===== src/rtl/boothmul_pkg.sv =====
// -----------------------------------------------------------------------------
// boothmul_pkg
// Shared constants and types for the Booth multiplier:
//   DEFAULT_WIDTH : default operand width
//   booth_op_e    : radix-2 Booth recode encoding (NOP / ADD / SUB)
//   booth_recode  : maps a {current, previous} multiplier bit pair to an op
// -----------------------------------------------------------------------------
package boothmul_pkg;

    localparam int DEFAULT_WIDTH = 16;

    typedef enum logic [1:0] {
        BOOTH_NOP = 2'b00,
        BOOTH_ADD = 2'b01,
        BOOTH_SUB = 2'b10
    } booth_op_e;

    // pair = {mul[i], mul[i-1]}; 01 adds, 10 subtracts, 00/11 leave unchanged
    function automatic booth_op_e booth_recode(input logic [1:0] pair);
        booth_op_e op;
        case (pair)
            2'b01:   op = BOOTH_ADD;
            2'b10:   op = BOOTH_SUB;
            2'b00:   op = BOOTH_NOP;
            2'b11:   op = BOOTH_NOP;
            default: op = BOOTH_NOP;
        endcase
        return op;
    endfunction

endpackage


===== src/rtl/boothmul_booth_stage.sv =====
// -----------------------------------------------------------------------------
// booth_stage
// One combinational radix-2 Booth step: recode, add/subtract, arithmetic shift.
// The working register is packed as {A[WIDTH:0], Q[WIDTH-1:0], q_prev}:
//   A      : (WIDTH+1)-bit signed partial accumulator (extra bit avoids overflow
//            when subtracting the most-negative multiplicand)
//   Q      : remaining multiplier bits, LSB is the current Booth bit
//   q_prev : previously examined multiplier bit (implicit 0 at start)
// Ports:
//   num_ext : input  [WIDTH:0]      sign-extended multiplicand
//   acc_in  : input  [2*WIDTH+1:0]  working register before this step
//   acc_out : output [2*WIDTH+1:0]  working register after add/sub and shift
// -----------------------------------------------------------------------------
module booth_stage
    import boothmul_pkg::*;
#(
    parameter int WIDTH = DEFAULT_WIDTH
) (
    input  logic [WIDTH:0]       num_ext,
    input  logic [2*WIDTH+1:0]   acc_in,
    output logic [2*WIDTH+1:0]   acc_out
);

    logic [WIDTH:0]   upper_s;
    logic [WIDTH:0]   sum_s;
    booth_op_e        op_s;

    assign upper_s = acc_in[2*WIDTH+1:WIDTH+1];
    assign op_s    = booth_recode(acc_in[1:0]);

    // Add or subtract the multiplicand into the upper accumulator half
    always_comb begin
        sum_s = upper_s;
        case (op_s)
            BOOTH_ADD: sum_s = upper_s + num_ext;
            BOOTH_SUB: sum_s = upper_s - num_ext;
            BOOTH_NOP: sum_s = upper_s;
            default:   sum_s = upper_s;
        endcase
    end

    // Arithmetic right shift of {sum, Q, q_prev}: q_prev drops out, sign replicates
    assign acc_out = {sum_s[WIDTH], sum_s, acc_in[WIDTH:1]};

endmodule


===== src/rtl/boothmul.sv =====
// -----------------------------------------------------------------------------
// boothmul
// Single-cycle-latency signed multiplier using a fully unrolled chain of WIDTH
// radix-2 Booth stages followed by an output register. A new operand pair is
// accepted every clock; there is no handshake.
// Ports:
//   clk   : input               rising-edge clock
//   rst_n : input               asynchronous active-low reset, clears ans
//   num   : input  [WIDTH-1:0]  signed multiplicand
//   mul   : input  [WIDTH-1:0]  signed multiplier
//   ans   : output [2*WIDTH-1:0] registered signed product num*mul
// -----------------------------------------------------------------------------
module boothmul
    import boothmul_pkg::*;
#(
    parameter int WIDTH = DEFAULT_WIDTH
) (
    input  logic                 clk,
    input  logic                 rst_n,
    input  logic [WIDTH-1:0]     num,
    input  logic [WIDTH-1:0]     mul,
    output logic [2*WIDTH-1:0]   ans
);

    logic [WIDTH:0]       num_ext_s;
    logic [2*WIDTH+1:0]   chain_s [0:WIDTH];
    logic [2*WIDTH-1:0]   product_s;
    logic                 unused_chain_bits_s;

    assign num_ext_s = {num[WIDTH-1], num};

    // Start state: A = 0, Q = multiplier, implicit 0 below multiplier bit 0
    assign chain_s[0] = {{(WIDTH+1){1'b0}}, mul, 1'b0};

    genvar g;
    generate
        for (g = 0; g < WIDTH; g++) begin : g_stage
            booth_stage #(
                .WIDTH (WIDTH)
            ) u_stage (
                .num_ext (num_ext_s),
                .acc_in  (chain_s[g]),
                .acc_out (chain_s[g+1])
            );
        end
    endgenerate

    // Product is the low 2*WIDTH bits of {A, Q}; the top A bit is only a
    // redundant sign copy and the trailing bit is the last examined multiplier bit
    assign product_s           = chain_s[WIDTH][2*WIDTH:1];
    assign unused_chain_bits_s = chain_s[WIDTH][2*WIDTH+1] ^ chain_s[WIDTH][0];

    // Output register: cleared immediately on reset, otherwise captures the product
    always_ff @(posedge clk or negedge rst_n) begin
        if (!rst_n) begin
            ans <= {(2*WIDTH){1'b0}};
        end else begin
            ans <= product_s;
        end
    end

endmodule


===== config.mk =====
export PLATFORM = ihp-sg13g2
export DESIGN_NAME = boothmul
export DESIGN_NICKNAME = d
export VERILOG_FILES = /design/src/rtl/boothmul_pkg.sv /design/src/rtl/boothmul_booth_stage.sv /design/src/rtl/boothmul.sv
export SDC_FILE = /design/constraint.sdc
export NUM_CORES = 1
export LEC_CHECK = 0
export ABC_AREA = 1
export CAP_MARGIN = 0
export CORE_UTILIZATION = 60
export CTS_BUF_LIST = sg13g2_buf_4 sg13g2_buf_8
export DETAILED_ROUTE_END_ITERATION = 7
export DONT_BUFFER_PORTS = 1
export GPL_TIMING_DRIVEN = 0
export PLACE_DENSITY = 0.75
export SLEW_MARGIN = 20
export SYNTH_ARGS = -nofsm -noshare
export SYNTH_HDL_FRONTEND = slang
export SYNTH_SLANG_ARGS = --single-unit

===== constraint.sdc =====
create_clock -name clk -period 13.85 [get_ports clk]
set_input_delay 2.77 -clock clk [delete_from_list [all_inputs] [get_ports clk]]
set_output_delay 2.77 -clock clk [all_outputs]
set_load 0.02 [all_outputs]

===== ihp-sg13g2_excerpts/config.mk =====
# Some lines of ihp-sg13g2/config.mk
# A value set with ?= is a default, which the design's own settings replace.
export DONT_USE_CELLS += \
sg13g2_lgcp_1 \
sg13g2_sighold \
sg13g2_slgcp_1 \
sg13g2_dfrbp_2
export IO_PLACER_V ?= Metal2
export IO_PLACER_H ?= Metal3
export MIN_ROUTING_LAYER    ?= Metal2
export MAX_ROUTING_LAYER    ?= Metal5

===== ihp-sg13g2_excerpts/tech.lef =====
# Some lines of ihp-sg13g2/lef/sg13g2_tech.lef
LAYER Metal2
  TYPE ROUTING ;
  DIRECTION VERTICAL ;
  PITCH 0.48 ;
  WIDTH 0.20 ;
END Metal2
LAYER Metal3
  TYPE ROUTING ;
  DIRECTION HORIZONTAL ;
  PITCH 0.42 ;
  WIDTH 0.20 ;
END Metal3
LAYER Metal4
  TYPE ROUTING ;
  DIRECTION VERTICAL ;
  PITCH 0.48 ;
  WIDTH 0.20 ;
END Metal4
LAYER Metal5
  TYPE ROUTING ;
  DIRECTION HORIZONTAL ;
  PITCH 0.42 ;
  WIDTH 0.20 ;
END Metal5
# Some lines of ihp-sg13g2/lef/sg13g2_stdcell.lef
SITE CoreSite
  CLASS CORE ;
  SIZE 0.48 BY 3.78 ;
END CoreSite

===== ihp-sg13g2_excerpts/setRC.tcl =====
# Some lines of ihp-sg13g2/setRC.tcl
# Resistance in kohm and capacitance in pF, per um of wire. Final timing uses extracted values instead.
set_layer_rc -layer Metal2 -resistance 2.53519E-03 -capacitance 1.69121E-04
set_layer_rc -layer Metal3 -resistance 1.54329E-03 -capacitance 1.82832E-04
set_layer_rc -layer Metal4 -resistance 6.31424E-04 -capacitance 1.66454E-04
set_layer_rc -layer Metal5 -resistance 6.84051E-04 -capacitance 8.57431E-05
set_wire_rc -signal -resistance 2.07259E-03 -capacitance 1.73072E-04
set_wire_rc -clock -resistance 2.48603E-03 -capacitance 1.44812E-04

===== ihp-sg13g2_excerpts/cells.lib =====
/* Excerpt of the cell library that the flow read, with its values unchanged. Cells: for some kinds
   of gate, the type with the most total area after synthesis (run 1). It also covers part of the
   worst setup path after synthesis (run 1). Delay tables are given for some arcs of that path, cut
   to the rows and columns near its slews and loads. Further tables are examples, with their first
   few index points only. Everything else is left out. */
/* ihp-sg13g2/lib/sg13g2_stdcell_typ_1p20V_25C.lib */
library (sg13g2_stdcell_typ_1p20V_25C) {
  delay_model : table_lookup;
  capacitive_load_unit (1,pf);
  leakage_power_unit : "1pW";
  time_unit : "1ns";
  voltage_unit : "1V";
  input_threshold_pct_fall : 50;
  input_threshold_pct_rise : 50;
  nom_temperature : 25;
  nom_voltage : 1.2;
  output_threshold_pct_fall : 50;
  output_threshold_pct_rise : 50;
  slew_lower_threshold_pct_fall : 20;
  slew_lower_threshold_pct_rise : 20;
  slew_upper_threshold_pct_fall : 80;
  slew_upper_threshold_pct_rise : 80;
  operating_conditions (sg13g2_stdcell_typ_1p20V_25C) {
    process : 1;
    temperature : 25;
    voltage : 1.2;
  }
  power_lut_template (POWER_7x7ds1) {
    variable_1 : input_transition_time;
    variable_2 : total_output_net_capacitance;
  }
  lu_table_template (TIMING_DELAY_7x7ds1) {
    variable_1 : input_net_transition;
    variable_2 : total_output_net_capacitance;
  }
  cell (sg13g2_and2_2) {
    area : 10.8864;
    pin (X) {
      direction : "output";
      function : "(A*B)";
      max_capacitance : 0.6;
      timing () {
        related_pin : "B";
        timing_sense : positive_unate;
        timing_type : combinational;
        cell_fall (TIMING_DELAY_7x7ds1) {
          index_1 ("0.0186, 0.0966, 0.174");
          index_2 ("0.001, 0.0468");
          values ( \
            "0.074497, 0.139171", \
            "0.114146, 0.179688", \
            "0.142229, 0.209803" \
          );
        }
      }
    }
    pin (A) {
      direction : "input";
      capacitance : 0.00253864;
    }
    pin (B) {
      direction : "input";
      capacitance : 0.00255322;
    }
  }
  cell (sg13g2_buf_16) {
    area : 45.36;
    pin (X) {
      direction : "output";
      function : "A";
      max_capacitance : 4.8;
      timing () {
        related_pin : "A";
        timing_sense : positive_unate;
        timing_type : combinational;
        cell_fall (TIMING_DELAY_7x7ds1) {
          index_1 ("0.0186, 0.0966, 0.174");
          index_2 ("0.001, 0.3744");
          values ( \
            "0.0631229, 0.12956", \
            "0.100157, 0.167888", \
            "0.124746, 0.194519" \
          );
        }
      }
    }
    pin (A) {
      direction : "input";
      capacitance : 0.0170499;
    }
  }
  cell (sg13g2_inv_1) {
    area : 5.4432;
    cell_leakage_power : 63.0032;
    pin (Y) {
      direction : "output";
      function : "!(A)";
      max_capacitance : 0.3;
      internal_power () {
        related_pin : "A";
        rise_power (POWER_7x7ds1) {
          index_1 ("0.0186, 0.0966, 0.174");
          index_2 ("0.001, 0.0234, 0.039");
          values ( \
            "0.00151837, 0.00195253, 0.00194656", \
            "0.00151792, 0.00171085, 0.00178751", \
            "0.0017014, 0.00165515, 0.00170146" \
          );
        }
      }
    }
    pin (A) {
      direction : "input";
      capacitance : 0.00286745;
    }
  }
  cell (sg13g2_nand2_1) {
    area : 7.2576;
    cell_leakage_power : 81.2456;
    pin (Y) {
      direction : "output";
      function : "!(A*B)";
      max_capacitance : 0.3;
      internal_power () {
        related_pin : "B";
        rise_power (POWER_7x7ds1) {
          index_1 ("0.0186, 0.0966, 0.174");
          index_2 ("0.001, 0.0234");
          values ( \
            "0.00191815, 0.00206323", \
            "0.00176814, 0.00192937", \
            "0.00188254, 0.00186873" \
          );
        }
      }
    }
    pin (A) {
      direction : "input";
      capacitance : 0.00288593;
    }
    pin (B) {
      direction : "input";
      capacitance : 0.00297812;
    }
  }
  cell (sg13g2_nand4_1) {
    area : 10.8864;
    pin (Y) {
      direction : "output";
      function : "!(A*B*C*D)";
      max_capacitance : 0.3;
      timing () {
        related_pin : "A";
        timing_sense : negative_unate;
        timing_type : combinational;
        cell_fall (TIMING_DELAY_7x7ds1) {
          index_1 ("0.0186, 0.0966");
          index_2 ("0.001, 0.0234");
          values ( \
            "0.0571422, 0.23621", \
            "0.0832838, 0.269501" \
          );
        }
      }
    }
    pin (A) {
      direction : "input";
      capacitance : 0.00287103;
    }
    pin (B) {
      direction : "input";
      capacitance : 0.00301034;
    }
    pin (C) {
      direction : "input";
      capacitance : 0.00302907;
    }
    pin (D) {
      direction : "input";
      capacitance : 0.00299934;
    }
  }
  cell (sg13g2_nor2_1) {
    area : 7.2576;
    cell_leakage_power : 82.9235;
    pin (Y) {
      direction : "output";
      function : "!(A+B)";
      max_capacitance : 0.3;
    }
    pin (A) {
      direction : "input";
      capacitance : 0.00304068;
    }
    pin (B) {
      direction : "input";
      capacitance : 0.00291906;
    }
  }
  cell (sg13g2_nor2b_1) {
    area : 9.072;
    pin (Y) {
      direction : "output";
      function : "!(A+!B_N)";
      max_capacitance : 0.3;
      timing () {
        related_pin : "B_N";
        timing_sense : positive_unate;
        timing_type : combinational;
        cell_fall (TIMING_DELAY_7x7ds1) {
          index_1 ("0.0186, 0.0966");
          index_2 ("0.001, 0.0234");
          values ( \
            "0.0589287, 0.112919", \
            "0.0923238, 0.147495" \
          );
        }
      }
    }
    pin (A) {
      direction : "input";
      capacitance : 0.00292348;
    }
    pin (B_N) {
      direction : "input";
      capacitance : 0.00226593;
    }
  }
  cell (sg13g2_o21ai_1) {
    area : 9.072;
    pin (Y) {
      direction : "output";
      function : "!((A1+A2)*B1)";
      max_capacitance : 0.3;
      timing () {
        related_pin : "A2";
        timing_sense : negative_unate;
        timing_type : combinational;
        cell_rise (TIMING_DELAY_7x7ds1) {
          index_1 ("0.0186, 0.0966, 0.174, 0.3294");
          index_2 ("0.001, 0.0234");
          values ( \
            "0.0584838, 0.216364", \
            "0.0878974, 0.251992", \
            "0.108542, 0.286795", \
            "0.138326, 0.351492" \
          );
        }
      }
    }
    pin (A1) {
      direction : "input";
      capacitance : 0.00337155;
    }
    pin (A2) {
      direction : "input";
      capacitance : 0.0033406;
    }
    pin (B1) {
      direction : "input";
      capacitance : 0.00320963;
    }
  }
}

## The excerpt's cells in the synthesized netlist (run 1)

Instances and area:

| cell type | number | total area (um2) |
|---|---|---|
| nand2_1 | 1072 | 7780.1 |
| inv_1 | 426 | 2318.8 |
| nor2_1 | 315 | 2286.1 |
| o21ai_1 | 97 | 880.0 |
| nor2b_1 | 35 | 317.5 |
| buf_16 | 2 | 90.7 |
| nand4_1 | 5 | 54.4 |
| and2_2 | 1 | 10.9 |
| other types (26) | 2134 | 23552.7 |
| all cells | 4087 | 37291.3 |

## Worst setup path after synthesis (run 1), arc by arc

Ideal clock, no wire load.

- Path type: input-to-reg
- Input arrival: 2.7700 ns

Arc by arc:

| cell type | arc | transitions | input slew (ns) | fanout | load capacitance (pF) | arc delay (ns) |
|---|---|---|---|---|---|---|
| buf_16 | A->X | fall->fall | 0.0000 | 5 | 0.0235 | 0.0583 |
| nor2_2 | A->Y | fall->rise | 0.0198 | 5 | 0.0174 | 0.0886 |
| nand4_1 | A->Y | rise->fall | 0.0888 | 1 | 0.0036 | 0.1017 |
| buf_4 | A->X | fall->fall | 0.0869 | 4 | 0.0167 | 0.1062 |
| nor2_2 | B->Y | fall->rise | 0.0300 | 4 | 0.0173 | 0.0852 |
| nand2_1 | A->Y | rise->fall | 0.0896 | 1 | 0.0025 | 0.0583 |
| and2_2 | B->X | fall->fall | 0.0405 | 1 | 0.0084 | 0.0962 |
| buf_8 | A->X | fall->fall | 0.0296 | 7 | 0.0244 | 0.0766 |
| nor2_2 | B->Y | fall->rise | 0.0251 | 3 | 0.0110 | 0.0636 |
| xnor2_1 | B->Y | rise->rise | 0.0637 | 2 | 0.0089 | 0.1118 |
| inv_2 | A->Y | rise->fall | 0.1103 | 1 | 0.0055 | 0.0443 |
| nand2_2 | B->Y | fall->rise | 0.0300 | 3 | 0.0115 | 0.0439 |
| (+91 left out) | - | - | - | - | - | - |
| o21ai_1 | A2->Y | fall->rise | 0.0814 | 2 | 0.0088 | 0.1393 |
| a21oi_2 | A1->Y | rise->fall | 0.1289 | 3 | 0.0116 | 0.0986 |
| a21oi_2 | A1->Y | fall->rise | 0.0703 | 3 | 0.0088 | 0.0829 |
| nand2_1 | A->Y | rise->fall | 0.0668 | 1 | 0.0028 | 0.0529 |
| nand2_1 | A->Y | fall->rise | 0.0380 | 1 | 0.0029 | 0.0339 |
| nand3_1 | A->Y | rise->fall | 0.0369 | 1 | 0.0051 | 0.0751 |
| xnor2_1 | B->Y | fall->fall | 0.0690 | 5 | 0.0168 | 0.1580 |
| o21ai_1 | A2->Y | fall->rise | 0.1163 | 1 | 0.0060 | 0.1302 |
| nand2_2 | B->Y | rise->fall | 0.1074 | 2 | 0.0050 | 0.0694 |
| nor2b_1 | B_N->Y | fall->fall | 0.0372 | 1 | 0.0028 | 0.0714 |
| nor2b_1 | A->Y | fall->rise | 0.0238 | 1 | 0.0058 | 0.0652 |
| nor2_2 | B->Y | rise->fall | 0.0676 | 1 | 0.0014 | 0.0324 |

- Data arrival time: 10.9205 ns
- Data required time: 13.7282 ns
- Setup slack: 2.8076 ns

==> out/results.txt, run 1 <==
CTS Buf Count - 9
largest net degree at the start of global routing - 33
Hold Vio Cnt, Final - 0
DR iter-0 viols - 1,615
Sw Ratio - 59.1%
Most Frequent Cell on Critical Path - nand2_2
Diodes inserted - 0
number of flip-flops in the largest register - 32
max incr delay on CP - 0.28 ns
sequential share of power - 8.3%
Reg clk slew, reported paths - 0.03 ns
DRC viols - 0
port bufs - 0
CP required - 13.90 ns
Synthesized Nets - 4,121
Pint - 1.12 mW
Unique masters post-synth - 34
Max FO, Critical Path - 8
Max H-tree Level - 3
Metal3 wire length - 41,800 µm
PostCTS Resize Cnt - 0
Yosys top cell by area - nand2_1
row cnt - 65
clock net sink count - 32
Final nets - 4,274
top cells by count, synth - nand2_1, nand3_1, inv_1
first-pass detailed-route iteration total - 5
pwr dens - 71.4 nW/µm²
final setup TNS - 0 ns
Main synth FF type - dfrbpq_1
Worst VDD drop - 0.00332 V
final hold slack - 2.70 ns
startpoint class of the critical path - input port
# IOs - 66
synthesized flop and latch total - 32
crit path launch - num[1]
CTS Buffer Depth - 2
Slew @ Worst Pin - 0.357 ns
max cap viols - 0
period utilization - 91.3%
global-route wire length before repair - 139,000 µm
Starting Density - 61.0%
RSZ-0062 raised after global routing - false
Gate power share - 89.0%
Mapped Cells - 4,087
Worst EP arrival - 12.70 ns
Routed WL - 89,500 µm
crit path time final - 12.65 ns
worst setup path category - in2reg
final setup violation count - 0
max-fanout violation count - 0
Top Metal Used - Metal5
Seq/Total Area, Yosys - 4.20%
routed via count - 25,300
ANT nets after route - 0
Chip Height - 284 µm
Filler Cells Inserted - 3,830
die width - 284 µm
post-DP HPWL - 77,600 µm
most common cell in the netlist - nand2_1
Psw - 1.63 mW
Largest regs - ans (32)
syn_area_per_cell - 9.12 µm²
Clock Power Share - 2.8%
share of layout cells above drive strength 1 - 15.8%
mapped cell area - 37,300 µm²
area share of the largest cell type after synthesis - 20.9%
CTS tree - built
Design Power - 2.75 mW
status - complete, no violations
Crit. End Element - flip-flop
hold_buf cts - 0
Max transition margin - 85.7%
f_max - 79.1 MHz
Clk Tree Root Cell - buf_8
Max Slew Vio Count - 0
Hold Crit Class - in2async
initial antenna violation count - 0
top cells by area, synth - nand2_1, nand3_1, nand2_2
Layout area overhead - 3.33%
Vias/cell - 5.97
routed len/inst - 21.1 µm
grt ovf - 0
Placer Congestion - 0.480
die area - 80,800 µm²
Post-CTS Setup Bufs - 0
leakage power - 1540 nW
Tap Cells - 0
Metal4 WL - 6440 µm
gr usage total - 14.1%
wl on Metal2 - 41,200 µm
Crit-path slowest cell - xnor2_1
number of global-route vias before repair - 23,000
Core Area - 61,100 µm²
most flop-heavy register - ans
YS warnings - 1
[cells by family after synthesis]
logic type	share of synthesized area [%]
AND/OR/NAND/NOR	61.3
buffers and inverters	14.4
AO/OA/AOI/OAI	15.1
XOR/XNOR	5.06
flip-flops	4.20
[layer usage]
metal | up-vias | global-route usage (%)
Metal4 | 13 | 0.382
Metal1 | 13300 | -
Metal2 | 11100 | 32.6
Metal3 | 887 | 24.3
Metal5 | - | 0
[layout make-up]
class	instances	area [µm²]	share of cell area (%)
Clock buffer	9	212	0.551
Inverter	467	2670	6.94
Sequential cell	32	1570	4.07
Multi-Input combinational cell	3353	30300	78.8
Buffer	235	2700	7.02
Timing Repair Buffer	142	1030	2.67
[worst max-delay path: cells and delay by family]
| family | cells | cell delay (ns) |
|---|---|---|
| AND/OR/NAND/NOR | 88 | 7.03 |
| XOR/XNOR | 7 | 1.09 |
| buffers and inverters | 12 | 1.03 |
| AO/OA/AOI/OAI | 6 | 0.76 |
[per-stage QoR]
step,setup WS (ns),util [%],std cells,cell area (µm²)
4_1_cts,1.37,63.1,4238,38500
6_report,1.20,63.1,4238,38500
2_1_floorplan,2.81,-,4087,37300
5_1_grt,0.0931,63.1,4238,38500
3_5_place_dp,1.20,62.7,4229,38300
3_3_place_gp,1.71,61.0,4087,37300
[power by group through the flow]
stage / clock network (mW) / logic, mW / registers (mW)
floorplan: 0 / 1.99 / 0.224
global placement: 0 / 2.32 / 0.230
detailed placement: 0 / 2.39 / 0.230
CTS: 0.0769 / 2.40 / 0.229
global route: 0.0815 / 2.72 / 0.232
finish: 0.0764 / 2.45 / 0.227
[cells in the final DEF, fill, tap and decap left out, types with 15 or more instances in the layout]
| master | n |
|---|---|
| inv_1 | 426 |
| buf_4 | 44 |
| nor2_1 | 315 |
| a21oi_1 | 211 |
| buf_8 | 36 |
| buf_1 | 230 |
| nor2_2 | 29 |
| buf_2 | 69 |
| dfrbpq_1 | 32 |
| o21ai_1 | 97 |
| a21oi_2 | 45 |
| nand3_1 | 762 |
| nand2_2 | 387 |
| nor2b_1 | 35 |
| nand2b_1 | 54 |
| nor3_1 | 15 |
| inv_2 | 29 |
| nand2_1 | 1072 |
| a21o_1 | 170 |
| xnor2_1 | 117 |
[worst paths after layout]
path | cells past startpoint | slack [ns] | endpoint
max | 113 | 1.20 | ans[31]
max in group asynchronous | 0 | 11.12 | ans[10]
min in group clk | 4 | 2.85 | ans[1]
min | 0 | 2.70 | ans[1]
(Power assumes the default switching activity.)
==> run 2, diff against run 1 <==
- CORE_ASPECT_RATIO: not set -> 1.1
==> out/results.txt, run 2 (synthesized netlist as in run 1, its figures left out) <==
Worst VDD drop - 0.00308 V (-7.2%)
Worst EP arrival - 12.71 ns (about the same)
Slew @ Worst Pin - 0.390 ns (+0.0326 ns)
routed via count - 25,500 (+0.74%)
Metal3 wire length - 35,000 µm (-16%)
period utilization - 91.3% (about the same)
Final nets - 4,277 (+0.070%)
Crit-path slowest cell - buf_1
Most Frequent Cell on Critical Path - nand2_2
grt ovf - 0 (unchanged)
pwr dens - 70.8 nW/µm² (-0.86%)
most frequent cells in the layout - nand2_1, nand3_1, inv_1
worst setup path category - in2reg
Crit. End Element - flip-flop
crit path time final - 12.64 ns (-0.00836 ns)
first-pass detailed-route iteration total - 5 (unchanged)
post-DP HPWL - 76,300 µm (-1.7%)
startpoint class of the critical path - input port
gr usage total - 14.0% (-0.13 points)
Placer Congestion - 0.476 (-0.77%)
ANT nets after route - 0 (unchanged)
Largest regs - ans (32)
leakage power - 1530 nW (-0.90%)
clock net sink count - 32 (unchanged)
Metal4 WL - 9040 µm (+40%)
Max H-tree Level - 3 (unchanged)
global-route wire length before repair - 139,000 µm (+0.22%)
hold_buf cts - 0 (unchanged)
max incr delay on CP - 0.21 ns (-0.07 ns)
Max transition margin - 84.4% (-1.3 points)
port bufs - 0 (unchanged)
CTS Buffer Depth - 2 (unchanged)
CTS Buf Count - 9 (unchanged)
die width - 273 µm (-4.1%)
Layout area overhead - 3.39% (about the same)
Starting Density - 61.2% (+0.14 points)
row cnt - 68 (+4.6%)
Tap Cells - 0 (unchanged)
Place WS - 1.19 ns (-0.00859 ns)
Max FO, Critical Path - 8 (unchanged)
f_max - 79.1 MHz (about the same)
# IOs - 66 (unchanged)
max cap viols - 0 (unchanged)
Final WS setup - 1.21 ns (+0.00836 ns)
status - complete, no violations
DRC viols - 0 (unchanged)
CP required - 13.92 ns (+0.02 ns)
PostCTS Resize Cnt - 0 (unchanged)
die area - 80,800 µm² (about the same)
most flop-heavy register - ans
Util after Layout - 63.3% (+0.18 points)
DR iter-0 viols - 1,884 (+17%)
Max Slew Vio Count - 0 (unchanged)
commonest non-fill, non-tap cell in the layout - nand2_1
Clk Tree Root Cell - buf_8
Routed WL - 87,300 µm (-2.4%)
Diodes inserted - 0 (unchanged)
share of layout cells above drive strength 1 - 15.8% (about the same)
final setup violation count - 0 (unchanged)
number of global-route vias before repair - 22,600 (-1.9%)
routed len/inst - 20.6 µm (-2.5%)
Hold Vio Cnt, Final - 0 (unchanged)
CTS tree - built
Core Area - 60,900 µm² (-0.23%)
largest net degree at the start of global routing - 33 (unchanged)
Vias/cell - 6.01 (+0.66%)
Chip Height - 296 µm (+4.3%)
Reg clk slew, reported paths - 0.04 ns (about the same)
Hold Crit Class - in2async
initial antenna violation count - 1 (+1)
number of flip-flops in the largest register - 32 (unchanged)
max-fanout violation count - 0 (unchanged)
wl on Metal2 - 43,300 µm (+5.0%)
[run 2: cell count changes in the layout (fill, tap and decap cells not counted)]
cell   previous run  this run
buf_1           230       233
[run 2: power breakdown]
part | total, mW | internal [mW] | switching, mW
clock | 0.0853 | 0.0477 | 0.0366
combinational | 2.42 | 0.892 | 1.53
sequential | 0.227 | 0.193 | 0.0340
total | 2.73 | 1.13 | 1.60
[run 2: area by class of cell]
cell class / instances / area [µm²]
Multi-Input combinational cell: 3353 / 30300
Buffer: 235 / 2700
Timing Repair Buffer: 145 / 1050
Fill cell: 3849 / 22400
Clock buffer: 9 / 212
Sequential cell: 32 / 1570
Inverter: 467 / 2670
[run 2: worst max-delay path: cells and delay by family]
family,cells,cell delay [ns]
and+or+nand+nor,87,6.49
AOI/OAI and AO/OA,13,1.76
buffers and inverters,9,0.96
xor gates and xnor gates,5,0.73
[run 2: path summary, 6_finish.rpt]
kind / to / start / cells after the start
worst max-delay path: ans[31] / num[1] / 114
max in group asynchronous: ans[13] / rst_n / 0
min in group clk: ans[1] / num[0] / 4
worst min-delay path: ans[0] / rst_n / 0
[run 2: what timing repair did]
| action | CTS | global route |
|---|---|---|
| endpoints found under the setup margin | 0 | 1 |
| endpoints found under the hold margin | 0 | 0 |
| setup buffers | 0 | 3 |
[run 2: stage by stage]
stage / power (mW) / hold WS, ns / area, µm² / std cells / TNS (ns)
after detailed placement: 2.60 / 2.90 / 38300 / 4229 / 0
after floorplan: 2.22 / 2.87 / 37300 / 4087 / 0
after global routing: 3.04 / 2.66 / 38600 / 4241 / -0.0116
after global placement: 2.52 / 2.90 / 37300 / 4087 / 0
final: 2.73 / 2.68 / 38600 / 4241 / 0
after CTS: 2.69 / 2.68 / 38500 / 4238 / 0
[run 2: metal layers]
layer	part of all wire (%)	track usage, %	vias to the layer above
Metal5	0.019	0	-
Metal2	50	35.7	11000
Metal4	10	0.912	5
Metal1	-	-	13300
Metal3	40	20.7	1097
